--- config.mk ---
export PLATFORM = ihp-sg13g2
export DESIGN_NAME = intr_ctrl_flat
export DESIGN_NICKNAME = d
export VERILOG_FILES = /design/src/rtl/intr_ctrl_if.sv /design/src/rtl/intr_ctrl.sv /design/src/flat_wrapper.sv
export SDC_FILE = /design/constraint.sdc
export NUM_CORES = 1
export LEC_CHECK = 0
export BUFFER_PORTS_ARGS = -buffer_cell sg13g2_buf_2
export CAP_MARGIN = 5
export CORE_AREA = 17 17 80 83
export CTS_BUF_LIST = sg13g2_buf_4 sg13g2_buf_8
export CTS_CLUSTER_SIZE = 8
export DETAILED_ROUTE_END_ITERATION = 10
export DIE_AREA = 0 0 97 100
export PLACE_DENSITY = 0.71
export SYNTH_ARGS = -nofsm -noshare
export SYNTH_HDL_FRONTEND = slang
export SYNTH_SLANG_ARGS = --single-unit
--- constraint.sdc ---
create_clock -name CLK -period 1 [get_ports CLK]
set_input_delay 0.05 -clock CLK [delete_from_list [all_inputs] [get_ports CLK]]
set_output_delay 0.05 -clock CLK [all_outputs]
set_load 0.01 [all_outputs]
--- src/rtl/intr_ctrl_if.sv ---
// intr_ctrl_if: bundles the IRQ pins, CPU/CSR handshake and mask/status
// signals of the interrupt controller.
//   master: CPU/CSR/board side (drives IRQ, CSR_ME, INSTR_BOUNDARY, MRET, mask write)
//   slave : intr_ctrl (drives INT_TAKEN, INT_ID, PENDING, MASK, IN_SERVICE)
interface intr_ctrl_if #(
  parameter int NUM_SRC = 4
);
  localparam int IDW = (NUM_SRC > 1) ? $clog2(NUM_SRC) : 1;

  logic [NUM_SRC-1:0] IRQ;
  logic               CSR_ME;
  logic               INSTR_BOUNDARY;
  logic               MRET;
  logic               MASK_WE;
  logic [NUM_SRC-1:0] MASK_WD;
  logic               INT_TAKEN;
  logic [IDW-1:0]     INT_ID;
  logic [NUM_SRC-1:0] PENDING;
  logic [NUM_SRC-1:0] MASK;
  logic               IN_SERVICE;

  modport master (
    output IRQ, CSR_ME, INSTR_BOUNDARY, MRET, MASK_WE, MASK_WD,
    input  INT_TAKEN, INT_ID, PENDING, MASK, IN_SERVICE
  );

  modport slave (
    input  IRQ, CSR_ME, INSTR_BOUNDARY, MRET, MASK_WE, MASK_WD,
    output INT_TAKEN, INT_ID, PENDING, MASK, IN_SERVICE
  );
endinterface

--- src/rtl/intr_ctrl.sv ---
// intr_ctrl: multi-source interrupt controller sequencing trap entry.
// Synchronizes IRQ lines, latches pending (edge or level), applies mask and
// fixed lowest-index-first priority, raises INT_TAKEN at an instruction
// boundary while CSR_ME is set, and tracks in-service state until MRET.
// Ports:
//   CLK   - system clock, rising edge
//   RESET - synchronous active-high reset
//   bus   - intr_ctrl_if.slave (IRQ, CSR_ME, INSTR_BOUNDARY, MRET, MASK_WE,
//           MASK_WD in; INT_TAKEN, INT_ID, PENDING, MASK, IN_SERVICE out)
module intr_ctrl #(
  parameter int NUM_SRC = 4,
  parameter bit EDGE    = 1'b1
) (
  input logic       CLK,
  input logic       RESET,
  intr_ctrl_if.slave bus
);
  localparam int IDW = (NUM_SRC > 1) ? $clog2(NUM_SRC) : 1;

  typedef enum logic [1:0] {
    ST_IDLE,
    ST_SERVICE,
    ST_RETURN
  } state_t;

  state_t             state_q, state_d;
  logic [NUM_SRC-1:0] s1_q, s1_d;
  logic [NUM_SRC-1:0] s2_q, s2_d;
  logic [NUM_SRC-1:0] s3_q, s3_d;
  logic [NUM_SRC-1:0] pending_q, pending_d;
  logic [NUM_SRC-1:0] mask_q, mask_d;
  logic [IDW-1:0]     int_id_q, int_id_d;

  logic [NUM_SRC-1:0] elig;
  logic [NUM_SRC-1:0] rise;
  logic [NUM_SRC-1:0] clr;
  logic [IDW-1:0]     prio_id;
  logic               any_elig;
  logic               take;
  logic               in_service;

  // Lowest eligible index wins.
  always_comb begin
    elig     = pending_q & mask_q;
    prio_id  = '0;
    any_elig = 1'b0;
    for (int unsigned i = 0; i < NUM_SRC; i++) begin
      if (elig[i] && !any_elig) begin
        prio_id  = IDW'(i);
        any_elig = 1'b1;
      end
    end
  end

  always_comb begin
    state_d    = state_q;
    int_id_d   = int_id_q;
    take       = 1'b0;
    in_service = 1'b0;
    case (state_q)
      ST_IDLE: begin
        if (any_elig && bus.CSR_ME && bus.INSTR_BOUNDARY) begin
          take     = 1'b1;
          int_id_d = prio_id;
          state_d  = ST_SERVICE;
        end
      end
      ST_SERVICE: begin
        in_service = 1'b1;
        if (bus.MRET) state_d = ST_RETURN;
      end
      ST_RETURN: state_d = ST_IDLE;
      default:   state_d = ST_IDLE;
    endcase
  end

  // Set wins over clear when both hit the same bit: rise is OR-ed in last.
  always_comb begin
    s1_d = bus.IRQ;
    s2_d = s1_q;
    s3_d = s2_q;
    rise = s2_q & ~s3_q;
    clr  = '0;
    for (int unsigned i = 0; i < NUM_SRC; i++) begin
      clr[i] = take && (prio_id == IDW'(i));
    end
    if (EDGE) pending_d = (pending_q & ~clr) | rise;
    else      pending_d = s2_q;
    mask_d = bus.MASK_WE ? bus.MASK_WD : mask_q;
  end

  always_ff @(posedge CLK) begin
    if (RESET) begin
      state_q   <= ST_IDLE;
      s1_q      <= '0;
      s2_q      <= '0;
      s3_q      <= '0;
      pending_q <= '0;
      mask_q    <= '1;
      int_id_q  <= '0;
    end else begin
      state_q   <= state_d;
      s1_q      <= s1_d;
      s2_q      <= s2_d;
      s3_q      <= s3_d;
      pending_q <= pending_d;
      mask_q    <= mask_d;
      int_id_q  <= int_id_d;
    end
  end

  assign bus.INT_TAKEN  = take;
  assign bus.INT_ID     = take ? prio_id : int_id_q;
  assign bus.PENDING    = pending_q;
  assign bus.MASK       = mask_q;
  assign bus.IN_SERVICE = in_service;
endmodule

--- src/flat_wrapper.sv ---
// flat-port wrapper written by rule: the top's interface ports become plain ports
module intr_ctrl_flat 
#(
  parameter int NUM_SRC = 4,
  parameter bit EDGE    = 1'b1
)
  (CLK, RESET, bus_IRQ, bus_CSR_ME, bus_INSTR_BOUNDARY, bus_MRET, bus_MASK_WE, bus_MASK_WD, bus_INT_TAKEN, bus_INT_ID, bus_PENDING, bus_MASK, bus_IN_SERVICE);
  intr_ctrl_if #(.NUM_SRC(NUM_SRC)) bus_i ();
  input logic CLK;
  input logic RESET;
  input wire logic [$bits(bus_i.IRQ)-1:0] bus_IRQ;
  input wire logic [$bits(bus_i.CSR_ME)-1:0] bus_CSR_ME;
  input wire logic [$bits(bus_i.INSTR_BOUNDARY)-1:0] bus_INSTR_BOUNDARY;
  input wire logic [$bits(bus_i.MRET)-1:0] bus_MRET;
  input wire logic [$bits(bus_i.MASK_WE)-1:0] bus_MASK_WE;
  input wire logic [$bits(bus_i.MASK_WD)-1:0] bus_MASK_WD;
  output wire logic [$bits(bus_i.INT_TAKEN)-1:0] bus_INT_TAKEN;
  output wire logic [$bits(bus_i.INT_ID)-1:0] bus_INT_ID;
  output wire logic [$bits(bus_i.PENDING)-1:0] bus_PENDING;
  output wire logic [$bits(bus_i.MASK)-1:0] bus_MASK;
  output wire logic [$bits(bus_i.IN_SERVICE)-1:0] bus_IN_SERVICE;
  assign bus_i.IRQ = bus_IRQ;
  assign bus_i.CSR_ME = bus_CSR_ME;
  assign bus_i.INSTR_BOUNDARY = bus_INSTR_BOUNDARY;
  assign bus_i.MRET = bus_MRET;
  assign bus_i.MASK_WE = bus_MASK_WE;
  assign bus_i.MASK_WD = bus_MASK_WD;
  assign bus_INT_TAKEN = bus_i.INT_TAKEN;
  assign bus_INT_ID = bus_i.INT_ID;
  assign bus_PENDING = bus_i.PENDING;
  assign bus_MASK = bus_i.MASK;
  assign bus_IN_SERVICE = bus_i.IN_SERVICE;
  intr_ctrl #(.NUM_SRC(NUM_SRC), .EDGE(EDGE)) u_core (.CLK(CLK), .RESET(RESET), .bus(bus_i));
endmodule
# [Word level (Yosys, flattened, before mapping)]
# Index checks and enable logic that the tools add are counted.
[classes] add_sub_neg=0 mul=0 div_mod_pow=0 n_lt_le_gt_ge=0 eq_ne=6 n_shift=0 muxes=14 n_bitwise=6 reduce_logical=16
[ops] cell="$and 4x4->4" n=3
[ops] cell="$mux 2" n=5
[ops] cell="$logic_and 1x1->1" n=9
[ops] cell="$mux 1" n=8
[ops] cell="$not 4->4" n=2
[ops] cell="$eq 2x1->1 const B" n=2
[ops] cell="$eq 2x2->1 const B" n=2
[ops] cell="$logic_not 2->1" n=2
[ops] cell="$or 4x4->4" n=1
[ops] cell="$pmux 2 s2" n=1
[ops] cell="$reduce_and 2->1" n=2
[ops] cell="$logic_not 1->1" n=3
[ops] cell="$ne 2x1->1 const B" n=1
[ops] cell="$ne 2x2->1 const B" n=1
[totals] ff_bits=24 latch_bits=0 ram_bits=0 rom_bits=0 in_bits=14 out_inout_bits=12 word_cells=49 mem_count=0

# [Longest topological paths before layout]
# Gate-level depths: netlist of run 1.
[depth] word_depth=19 depth_mapped=4 ltp_nobuf=4

# [Least setup slack after synthesis of run 1]
# No wires, ideal clock.
[synth_path] kind="flip-flop to flip-flop" start="reg u_core.pending_q[1] (netlist: u_core.bus.PENDING[1])" end="reg u_core.pending_q[3] (netlist: u_core.bus.PENDING[3])" setup_time_ns=0.119 arrival_ns=0.651 t_required_ns=0.881 slack_ns=0.230 path_stages_with_launch=5 n_path_buf=0 synth_period_minus_slack_ns=0.770 path_cell_list="dfrbpq_1 > a22oi_1 > and2_1 > nand3_1 > a21o_1"
[synth_between] elab_chain_cells=17 elab_cells_between_ends=21 cone_classes="1 x eq/ne; 8 x mux; 4 x bitwise; 8 x reduce/logical"
[synth_lines] item="from (decl)" line_no="intr_ctrl.sv:30" text="logic [NUM_SRC-1:0] pending_q, pending_d;"
[synth_lines] item="from (signal assigned)" line_no="intr_ctrl.sv:106" text="pending_q <= pending_d;"
[synth_lines] item="$and 4x4->4 (*)" line_no="intr_ctrl.sv:44" text="elig = pending_q & mask_q;"
[synth_lines] item="$logic_and 1x1->1 (*)" line_no="intr_ctrl.sv:48" text="if (elig[i] && !any_elig) begin"
[synth_lines] item="$mux 1" line_no="intr_ctrl.sv:48"
[synth_lines] item="$logic_not 1->1" line_no="intr_ctrl.sv:48"
[synth_lines] item="$logic_and 1x1->1" line_no="intr_ctrl.sv:48"
[synth_lines] item="$mux 1" line_no="intr_ctrl.sv:48"
[synth_lines] item="$logic_not 1->1" line_no="intr_ctrl.sv:48"
[synth_lines] item="$logic_and 1x1->1" line_no="intr_ctrl.sv:48"
[synth_lines] item="$mux 1" line_no="intr_ctrl.sv:48"
[synth_lines] item="$logic_and 1x1->1 (2 in a row)" line_no="intr_ctrl.sv:62" text="if (any_elig && bus.CSR_ME && bus.INSTR_BOUNDARY) begin"
[synth_lines] item="$mux 1" line_no="intr_ctrl.sv:62"
[synth_lines] item="$mux 1" line_no="intr_ctrl.sv:60" text="case (state_q)"
[synth_lines] item="$logic_and 1x1->1 (*)" line_no="intr_ctrl.sv:85" text="clr[i] = take && (prio_id == IDW'(i));"
[synth_lines] item="$not 4->4 (*)" line_no="intr_ctrl.sv:87" text="if (EDGE) pending_d = (pending_q & ~clr) | rise;"
[synth_lines] item="$and 4x4->4 (*)" line_no="intr_ctrl.sv:87"
[synth_lines] item="$or 4x4->4 (*)" line_no="intr_ctrl.sv:87"
# Mark *: on every way between the ends. The rest lies on a longest branch, timed or not.
# A chain may end at the register's enable or synchronous reset.

# [Final worst setup path of run 1]
[layout_path] start="reg u_core.state_q[1]" end="out bus_INT_ID[0]"
[layout_between] elab_chain_cells=3
[layout_lines] item="from (decl)" line_no="intr_ctrl.sv:26" text="state_t state_q, state_d;"
[layout_lines] item="from (signal assigned)" line_no="intr_ctrl.sv:102" text="state_q <= state_d;"
[layout_lines] item="$logic_not 2->1" line_no="intr_ctrl.sv:60"
[layout_lines] item="$mux 1" line_no="intr_ctrl.sv:60"
[layout_lines] item="$mux 2" line_no="intr_ctrl.sv:113" text="assign bus.INT_ID = take ? prio_id : int_id_q;"
[layout_lines] item="to (decl)" line_no="flat_wrapper.sv:18" text="output wire logic [$bits(bus_i.INT_ID)-1:0] bus_INT_ID;"
# No other way between the ends.

==> reports/results.txt, run 1 <==
Starting Density - 47.98%
VDD IR-drop max - 7.256 mV
Cell Count, Final, Fillers Out - 160
Hold Path Class - input port to flip-flop
Tcrit/Tclk final - 95.88%
Area delta synth->final - 34.77%
Design Area, Final - 0.002440 mm2
Die height - 100 um
Layout net count - 176
WL per Instance - 19.24 um
Remaining global-route overflow - 0
Tapcells - 0
Final WL - 3079 um
Uppermost layer routed - Metal4
Critical Path Sink Type - primary output
Core area - 0.003774 mm2
Longest Clk Path Bufs - 2
Startpoint class of the critical path - flip-flop
Setup violations, final - 0
Slew HR - 93.85%
Worst-skew pair later-pin latency - 190 ps
Detail Route Antenna Nets - 0
Tot GR Track Use - 4.658%
Max-slew violations - 0
Synth Area per Inst - 19.26 um2
Sequential area share after synthesis - 64.93%
CTS tree - done
Synth top area share - 64.93%
Pleak - 92.39 nW
CTS Sinks - 24
WL Metal2 - 1830 um
Top-count cell post-synth - dfrbpq_1
Worst Path Required - 950 ps
Via count of the routed design - 770
Reg clk slew, reported paths - 40 ps
Number of global-route vias before repair - 767
Min Tclk post-route - 958.8 ps
Placed Cells - 142
FF+latch count, synth - 24
Pins over their fanout limit - 0
Critical path class - flip-flop to primary output
Die X-Extent - 97 um
H-tree Lvls - 2
Power density cells - 771.2 mW/mm2
Yosys warns - 1
Hold EP - u_core.s2_q[3]
Reg-to-Reg Start - u_core.bus.PENDING[0]
Placed standard-cell area - 0.002205 mm2
Hold Path Stages - 2
Largest net degree at the start of global routing - 9
Fin. Hold Viols - 0
Area leader, netlist - dfrbpq_1
Worst-Margin Slew - 154.2 ps
Hpwl dp - 2281 um
Worst-path maximum fanout - 4
Core Rows - 16
First-pass GRT wire length - 4608 um
Root Driver - buf_4
CTS Buf Count - 5
Worst Path Arrival - 910 ps
Cell Area, Synth - 0.001811 mm2
Initial antenna violation count - 0
Metal3 WL - 1175 um
Port-buffer cells - 25
N_diodes - 0
Synth top cells by count - dfrbpq_1 (24), nor2b_1 (15), nand2_1 (7)
Initial DRC Count - 29
Layout fillers - 211
GPL Wtd Cong - 0.4549
Max_cap viols - 0
DR pass1 iterations - 4
Metal4 wire length - 73 um
Main synth FF type - dfrbpq_1
Fraction of layout cells with a size suffix above 1 - 25.62%
Detailed-route vias per instance - 4.813
Hold Startpoint - RESET
Mapped Cells - 94
DR DRC count - 0
Reg2Reg Setup Slack - 100 ps
Max Clk Rate - 1043 MHz
Top Ports - 26
Worst reg2reg path depth - 5
Synth top area cells - dfrbpq_1 (65%), nor2b_1 (7.5%), mux2_1 (3.0%), nand2_1 (2.8%), nor2_1 (2.4%)
Worst r2r dst - u_core.bus.PENDING[3]
Clock skew - 3.318 ps
Unique masters post-synth - 20
Status - completed
Die ar. - 0.009700 mm2
cell type report:
class	count	area (um2)	area share, %
tie cells	24	174.2	7.138
clock buffers	5	72.58	2.974
flip-flops and latches	24	1185	48.55
repair buffers	41	386.5	15.84
multi-input cells	62	600.6	24.61
inverters	4	21.77	0.8922
how the worst max path moves through the flow:
stage,start,end
2_1_floorplan,u_core.bus.PENDING[1],u_core.bus.PENDING[3]
3_3_place_gp,u_core.bus.MASK[1],u_core.bus.PENDING[3]
3_5_place_dp,u_core.bus.MASK[1],u_core.bus.PENDING[3]
4_1_cts,u_core.bus.MASK[1],bus_INT_ID[0]
5_1_grt,u_core.state_q[1],bus_INT_ID[0]
6_report,u_core.state_q[1],bus_INT_ID[0]
power by group:
group	switching, mW	total, mW	internal, mW
clock network	0.195	0.379	0.184
registers	0.0133	1.34	1.33
logic	0.0762	0.159	0.0830
layer usage:
metal   track usage [%]  vias up
Metal1                -      434
Metal2            12.57      326
Metal4                0        0
Metal3            6.912       10
Metal5                0        -
flip-flops by register name, indices dropped and copies added (netlist names):
name                count
u_core.s2_q             4
u_core.s3_q             4
u_core.state_q          2
u_core.int_id_q         2
u_core.bus.MASK         4
u_core.s1_q             4
u_core.bus.PENDING      4
per-stage QoR:
step / TNS [ps] / utilization [%] / setup slack (ps) / hold slack [ps] / power [mW]
2_1_floorplan: 0 / - / 230.4 / 140.1 / 1.433
3_3_place_gp: 0 / 58.41 / 196.9 / 203.3 / 1.484
3_5_place_dp: 0 / 58.41 / 158.0 / 204.3 / 1.488
4_1_cts: 0 / 61.15 / 6.185 / 2.310 / 1.868
5_1_grt: -41.86 / 64.66 / -38.54 / 27.90 / 1.951
6_report: 0 / 64.66 / 41.16 / 24.87 / 1.882
what timing repair did:
item                       4_1_cts  5_1_grt
setup buffers                    2        7
hold buffers                     1        3
setup endpoints to repair        1        3
hold endpoints to repair         1        3
pin swaps                        1        4
gates resized for setup          0        8
cell usage in the layout (no fill, tap or decap), types with 2 or more instances in the layout:
| cell type | n |
|---|---|
| nand2b_1 | 3 |
| a21o_1 | 2 |
| inv_1 | 4 |
| buf_4 | 6 |
| nand2_1 | 7 |
| dfrbpq_1 | 19 |
| a22oi_1 | 2 |
| nand3_1 | 3 |
| and2_1 | 3 |
| nor2b_1 | 15 |
| mux2_1 | 3 |
| or2_1 | 4 |
| nor3_1 | 2 |
| a21oi_1 | 3 |
| dfrbpq_2 | 5 |
| buf_1 | 11 |
| tiehi | 24 |
| dlygate4sd3_1 | 4 |
| buf_2 | 25 |
| o21ai_1 | 4 |
| nor2_1 | 5 |
| nor2_2 | 2 |
kinds of logic (layout without fill, tap and decap cells):
| group | after synthesis | after routing | share of synthesized area, % |
|---|---|---|---|
| AND/OR/NAND/NOR | 47 | 47 | 22.65 |
| flip-flops | 24 | 24 | 64.93 |
| AO/OA/AOI/OAI | 12 | 12 | 6.609 |
| buffers and inverters | 7 | 50 | 2.405 |
| multiplexers | 3 | 3 | 3.006 |
| other | 1 | 24 | 0.4008 |
critical path, cell delays in order, from the launching register on:
cell	delay, ps
dfrbpq_2	200
nor2_2	70
nand3_1	100
buf_4	100
nor3_2	110
nor2_1	50
buf_2	80
No activity file was read; power rests on OpenSTA's default activity.
==> run 2: changes to the inputs <==
--- a/config.mk
+++ b/config.mk
@@ -12,6 +12,7 @@
 export CTS_CLUSTER_SIZE = 8
 export DETAILED_ROUTE_END_ITERATION = 10
 export DIE_AREA = 0 0 97 100
+export HOLD_SLACK_MARGIN = 0.1
 export PLACE_DENSITY = 0.71
 export SYNTH_ARGS = -nofsm -noshare
 export SYNTH_HDL_FRONTEND = slang
==> run 2 against run 1 <==
Sequential share of layout area decreased by 1.3 points. Hold slack improved by 94 ps. Maximum frequency hardly changed. Critical endpoint unchanged. Highest routed layer unchanged.
==> reports/results.txt, run 2 (synthesis results as in run 1) <==
Top Ports - 26 (unchanged)
WL per Instance - 19.09 um (was 19.24 um)
VDD IR-drop max - 7.329 mV (was 7.256 mV)
Max stage delay on crit path - 200 ps (about the same)
Max-slew violations - 0 (unchanged)
Layout fillers - 201 (was 211)
Critical Path Sink Type - primary output (unchanged)
Core Rows - 16 (unchanged)
WL Metal2 - 1869 um (was 1830 um)
Design Area, Final - 0.002506 mm2 (was 0.002440 mm2)
Setup violations, final - 0 (unchanged)
Worst Path Arrival - 910 ps (about the same)
Final WL - 3131 um (was 3079 um)
Detailed-route vias per instance - 4.793 (was 4.813)
Remaining global-route overflow - 0 (unchanged)
First-pass GRT wire length - 4744 um (was 4608 um)
Die ar. - 0.009700 mm2 (unchanged)
Hpwl dp - 2281 um (unchanged)
Pleak - 90.84 nW (was 92.39 nW)
GPL Wtd Cong - 0.4549 (unchanged)
Commonest non-fill, non-tap cell in the layout - buf_2 (unchanged)
Setup TNS - 0 ps (unchanged)
Metal3 WL - 1188 um (was 1175 um)
Initial antenna violation count - 0 (unchanged)
Worst-path maximum fanout - 4 (unchanged)
Worst Path Required - 950 ps (about the same)
Fin. Hold Viols - 0 (unchanged)
Slowest cell on crit path - dfrbpq_2 (unchanged)
Core area - 0.003774 mm2 (unchanged)
DR pass1 iterations - 4 (unchanged)
Delay-heaviest family, CP - simple AND/OR/NAND/NOR gates (unchanged)
Critical path class - flip-flop to primary output (unchanged)
DR DRC count - 0 (unchanged)
Fraction of layout cells with a size suffix above 1 - 25.00% (was 25.62%)
CTS tree - done (unchanged)
Area delta synth->final - 38.38% (was 34.77%)
CTS Buf Count - 5 (unchanged)
Starting Density - 47.98% (unchanged)
Die X-Extent - 97 um (unchanged)
Longest Clk Path Bufs - 2 (unchanged)
Port-buffer cells - 25 (unchanged)
Critical path, cell by cell - nor2_2 > nand3_1 > buf_4 > nor3_2 > nor2_1 > buf_2 (unchanged)
H-tree Lvls - 2 (unchanged)
Clock skew - 3.243 ps (was 3.318 ps)
Multi-input logic area - 600.6 um2 (unchanged)
Worst reg2reg path depth - 5 (unchanged)
Startpoint class of the critical path - flip-flop (unchanged)
Commonest cells after routing, fill and taps aside - buf_2 (25), tiehi (24), dfrbpq_1 (19) (unchanged)
Initial DRC Count - 31 (was 29)
CTS Sinks - 24 (unchanged)
Max_cap viols - 0 (unchanged)
Buffers and inverters on the worst path - 2 (unchanged)
Via count of the routed design - 786 (was 770)
Max Clk Rate - 1044 MHz (was 1043 MHz)
Pins over their fanout limit - 0 (unchanged)
Reg clk slew, reported paths - 40 ps (about the same)
Worst-Margin Slew - 154.2 ps (unchanged)
Die height - 100 um (unchanged)
Register Area - 0.001185 mm2 (unchanged)
Hold Path Class - input port to flip-flop (unchanged)
Worst-skew pair later-pin latency - 190 ps (about the same)
Root Driver - buf_4 (unchanged)
Largest net degree at the start of global routing - 9 (unchanged)
Number of global-route vias before repair - 788 (was 767)
Hold Path Stages - 3 (was 2)
Placed standard-cell area - 0.002205 mm2 (unchanged)
Detail Route Antenna Nets - 0 (unchanged)
Power density cells - 755.0 mW/mm2 (was 771.2 mW/mm2)
Crit. path cell count - 6 (unchanged)
Status - completed (unchanged)
Metal4 wire length - 73 um (unchanged)
N_diodes - 0 (unchanged)
Layout net count - 180 (was 176)
Min Tclk post-route - 957.9 ps (was 958.8 ps)
Tapcells - 0 (unchanged)
Slew HR - 93.85% (unchanged)
Tot GR Track Use - 4.792% (was 4.658%)
Tcrit/Tclk final - 95.79% (was 95.88%)
-- run 2: changes by cell type in the layout (fill, tap and decap cells not counted), sizes merged --
cell,delta
dlygate4sd3,+4
-- run 2: tightest hold or removal path, stage by stage --
cell and delay, ps:
buf_2 50, mux2_1 90, or2_1 60
-- run 2: layout make-up --
cell class	instances	area share, %
Sequential cell	24	47.28
Multi-Input combinational cell	62	23.97
Timing Repair Buffer	45	18.03
Tie cell	24	6.951
Clock buffer	5	2.896
Inverter	4	0.8689
-- run 2: final timing paths --
kind	startpoint	to	slack (ps)
min	bus_MASK_WD[3]	u_core.bus.MASK[3]	120
min reg2reg	u_core.s1_q[3]	u_core.s2_q[3]	260
max reg2reg	u_core.bus.PENDING[0]	u_core.bus.PENDING[3]	100
max	u_core.state_q[1]	bus_INT_ID[0]	40
-- run 2: where the power goes --
group / internal, mW / switching (mW) / total [mW]
logic: 0.0913 / 0.0775 / 0.169
clock network: 0.184 / 0.195 / 0.379
registers: 1.33 / 0.0133 / 1.34
total: 1.61 / 0.286 / 1.89
-- run 2: metal layers --
layer   part of all wire [%]  track usage [%]
Metal5                     0                0
Metal4                   2.3                0
Metal3                    38            6.950
Metal2                    60            13.16
-- run 2: through the flow --
stage	std cells	hold slack, ps	total power, mW	utilization [%]	setup slack, ps
global route	164	123.7	1.961	66.39	-38.54
global placement	142	203.3	1.484	58.41	196.9
floorplan	117	140.1	1.433	-	230.4
detailed placement	142	204.3	1.488	58.41	158.0
CTS	157	113.6	1.884	64.18	6.185
finish	164	118.7	1.892	66.39	42.08
-- run 2: timing repair --
item / 4_1_cts / 5_1_grt
setup endpoints to repair: 1 / 3
gates resized for setup: 0 / 8
setup buffers: 2 / 7
hold buffers: 8 / 0
hold endpoints to repair: 8 / 0
pin swaps: 1 / 4
==> run 3: changes to the inputs <==
--- a/config.mk
+++ b/config.mk
@@ -14,6 +14,8 @@
 export DIE_AREA = 0 0 97 100
 export HOLD_SLACK_MARGIN = 0.1
 export PLACE_DENSITY = 0.71
+export REMOVE_ABC_BUFFERS = 1
+export SETUP_SLACK_MARGIN = 0.15
 export SYNTH_ARGS = -nofsm -noshare
 export SYNTH_HDL_FRONTEND = slang
 export SYNTH_SLANG_ARGS = --single-unit
==> run 3 against run 2 <==
The flow now finishes with violations (setup timing). Global-route usage up 0.87 points. Combinational power is 14% higher. Total power up 1.0%. Cell count up 9.8%. Largest power group unchanged.
==> reports/results.txt, run 3 (synthesis results as in run 1) <==
Critical path class - flip-flop to primary output (unchanged)
Layout net count - 196 (was 180)
Max Clk Rate - 999.4 MHz (was 1044 MHz)
Setup violations, final - 1 (was 0)
Initial DRC Count - 46 (was 31)
Slowest cell on crit path - dfrbpq_2 (unchanged)
Hold Path Class - input port to flip-flop (unchanged)
Pleak - 87.83 nW (was 90.84 nW)
Tot GR Track Use - 5.661% (was 4.792%)
N_diodes - 0 (unchanged)
Final hold slack - 111.1 ps (was 118.7 ps)
CTS Sinks - 24 (unchanged)
Worst-path maximum fanout - 3 (was 4)
Power density cells - 725.1 mW/mm2 (was 755.0 mW/mm2)
Fin. Hold Viols - 0 (unchanged)
DR DRC count - 0 (unchanged)
Status - complete, but fails checks (was completed)
Design Area, Final - 0.002636 mm2 (was 0.002506 mm2)
Layout fillers - 178 (was 201)
Max_cap viols - 0 (unchanged)
Slew HR - 93.30% (was 93.85%)
Remaining global-route overflow - 0 (unchanged)
WL per Instance - 19.97 um (was 19.09 um)
Pins over their fanout limit - 0 (unchanged)
Reg clk slew, reported paths - 40 ps (about the same)
CTS Buf Count - 5 (unchanged)
Delay-heaviest family, CP - simple AND/OR/NAND/NOR gates (unchanged)
Max stage delay on crit path - 190 ps (was 200 ps)
Die ar. - 0.009700 mm2 (unchanged)
Port-buffer cells - 25 (unchanged)
Unrepaired setup endpoints after global routing - yes
Via count of the routed design - 873 (was 786)
Initial antenna violation count - 0 (unchanged)
Startpoint class of the critical path - flip-flop (unchanged)
Worst Path Arrival - 950 ps (was 910 ps)
Min Tclk post-route - 1001 ps (was 957.9 ps)
Root Driver - buf_4 (unchanged)
Register Area - 0.001187 mm2 (was 0.001185 mm2)
Max-slew violations - 0 (unchanged)
GPL Wtd Cong - 0.4653 (was 0.4549)
Final Core Density - 69.86% (was 66.39%)
Clock skew - 2.536 ps (was 3.243 ps)
Worst Slack Setup Final - -0.5597 ps (was 42.08 ps)
Worst-Margin Slew - 168.0 ps (was 154.2 ps)
Longest Clk Path Bufs - 2 (unchanged)
Die height - 100 um (unchanged)
Fraction of layout cells with a size suffix above 1 - 26.67% (was 25.00%)
Tcrit/Tclk final - 100.1% (was 95.79%)
Worst-skew pair later-pin latency - 190 ps (about the same)
CTS tree - done (unchanged)
Top Ports - 26 (unchanged)
Multi-input logic area - 613.3 um2 (was 600.6 um2)
Commonest non-fill, non-tap cell in the layout - buf_2 (unchanged)
Core Rows - 16 (unchanged)
Placed standard-cell area - 0.002214 mm2 (was 0.002205 mm2)
Number of global-route vias before repair - 837 (was 788)
Commonest cells after routing, fill and taps aside - buf_2 (29), buf_1 (24), tiehi (24) (was buf_2 (25), tiehi (24), dfrbpq_1 (19))
Area delta synth->final - 45.59% (was 38.38%)
Starting Density - 47.98% (unchanged)
Detailed-route vias per instance - 4.850 (was 4.793)
DR pass1 iterations - 4 (unchanged)
Tapcells - 0 (unchanged)
Final WL - 3595 um (was 3131 um)
Die X-Extent - 97 um (unchanged)
Hpwl dp - 2324 um (was 2281 um)
VDD IR-drop max - 8.455 mV (was 7.329 mV)
Core area - 0.003774 mm2 (unchanged)
Critical path, cell by cell - nor2_2 > nand3_1 > buf_1 > nor3_2 > nor2_1 > buf_2 (was nor2_2 > nand3_1 > buf_4 > nor3_2 > nor2_1 > buf_2)
First-pass GRT wire length - 5565 um (was 4744 um)
Worst Path Required - 950 ps (about the same)
H-tree Lvls - 2 (unchanged)
Detail Route Antenna Nets - 0 (unchanged)
Largest net degree at the start of global routing - 8 (was 9)
Place WS - 137.9 ps (was 158.0 ps)
Violated checks - setup timing
Buffers and inverters on the worst path - 2 (unchanged)
Critical Path Sink Type - primary output (unchanged)
run 3: path summary, 6_finish.rpt:
path	from	end	slack, ps	cells past startpoint
worst max-delay path	u_core.state_q[0]	bus_INT_ID[0]	-0.6	6
worst min-delay path	bus_MASK_WD[1]	u_core.bus.MASK[1]	110	3
worst max register to register	u_core.state_q[0]	u_core.bus.PENDING[0]	30	7
worst min register to register	u_core.s1_q[2]	u_core.s2_q[2]	260	1
run 3: cell type report:
cell class	count	share of cell area, %
sequential	24	45.01
multi-input combinational	62	23.26
timing repair buffer	61	21.54
tie	24	6.607
clock buffer	5	2.753
inverter	4	0.8259
run 3: metal layers:
metal	vias to the layer above	wire, um	part of all wire, %	global-route usage, %
Metal5	-	0	0	0
Metal4	0	109	3.0	0.1598
Metal3	20	1472	41	7.558
Metal2	378	2012	56	16.30
Metal1	475	-	-	-
run 3: worst reg2reg max path: stages, from the launching register on:
cell and delay, ps:
dfrbpq_2 190, nor2_2 80, nand3_1 130, buf_2 120
buf_1 70, buf_1 70, o21ai_1 110, a21oi_1 80
run 3: repair_timing:
item                                   CTS  global route
setup buffers                           15             9
hold buffers                             8             1
setup endpoints to repair                4            10
endpoints found under the hold margin    8             1
resized for setup                        9             5
gates cloned                             0             0
pin swaps                                6             8
run 3: stage by stage:
stage	TNS, ps	std cells	total power, mW
finish	-0.5597	180	1.912
CTS	0	171	1.910
floorplan	0	114	1.426
global route	-215.5	180	1.989
detailed placement	0	143	1.491
global placement	0	143	1.486
run 3: where the power goes:
part | switching, mW | internal [mW]
sequential | 0.0133 | 1.33
combinational | 0.0894 | 0.104
clock | 0.190 | 0.184
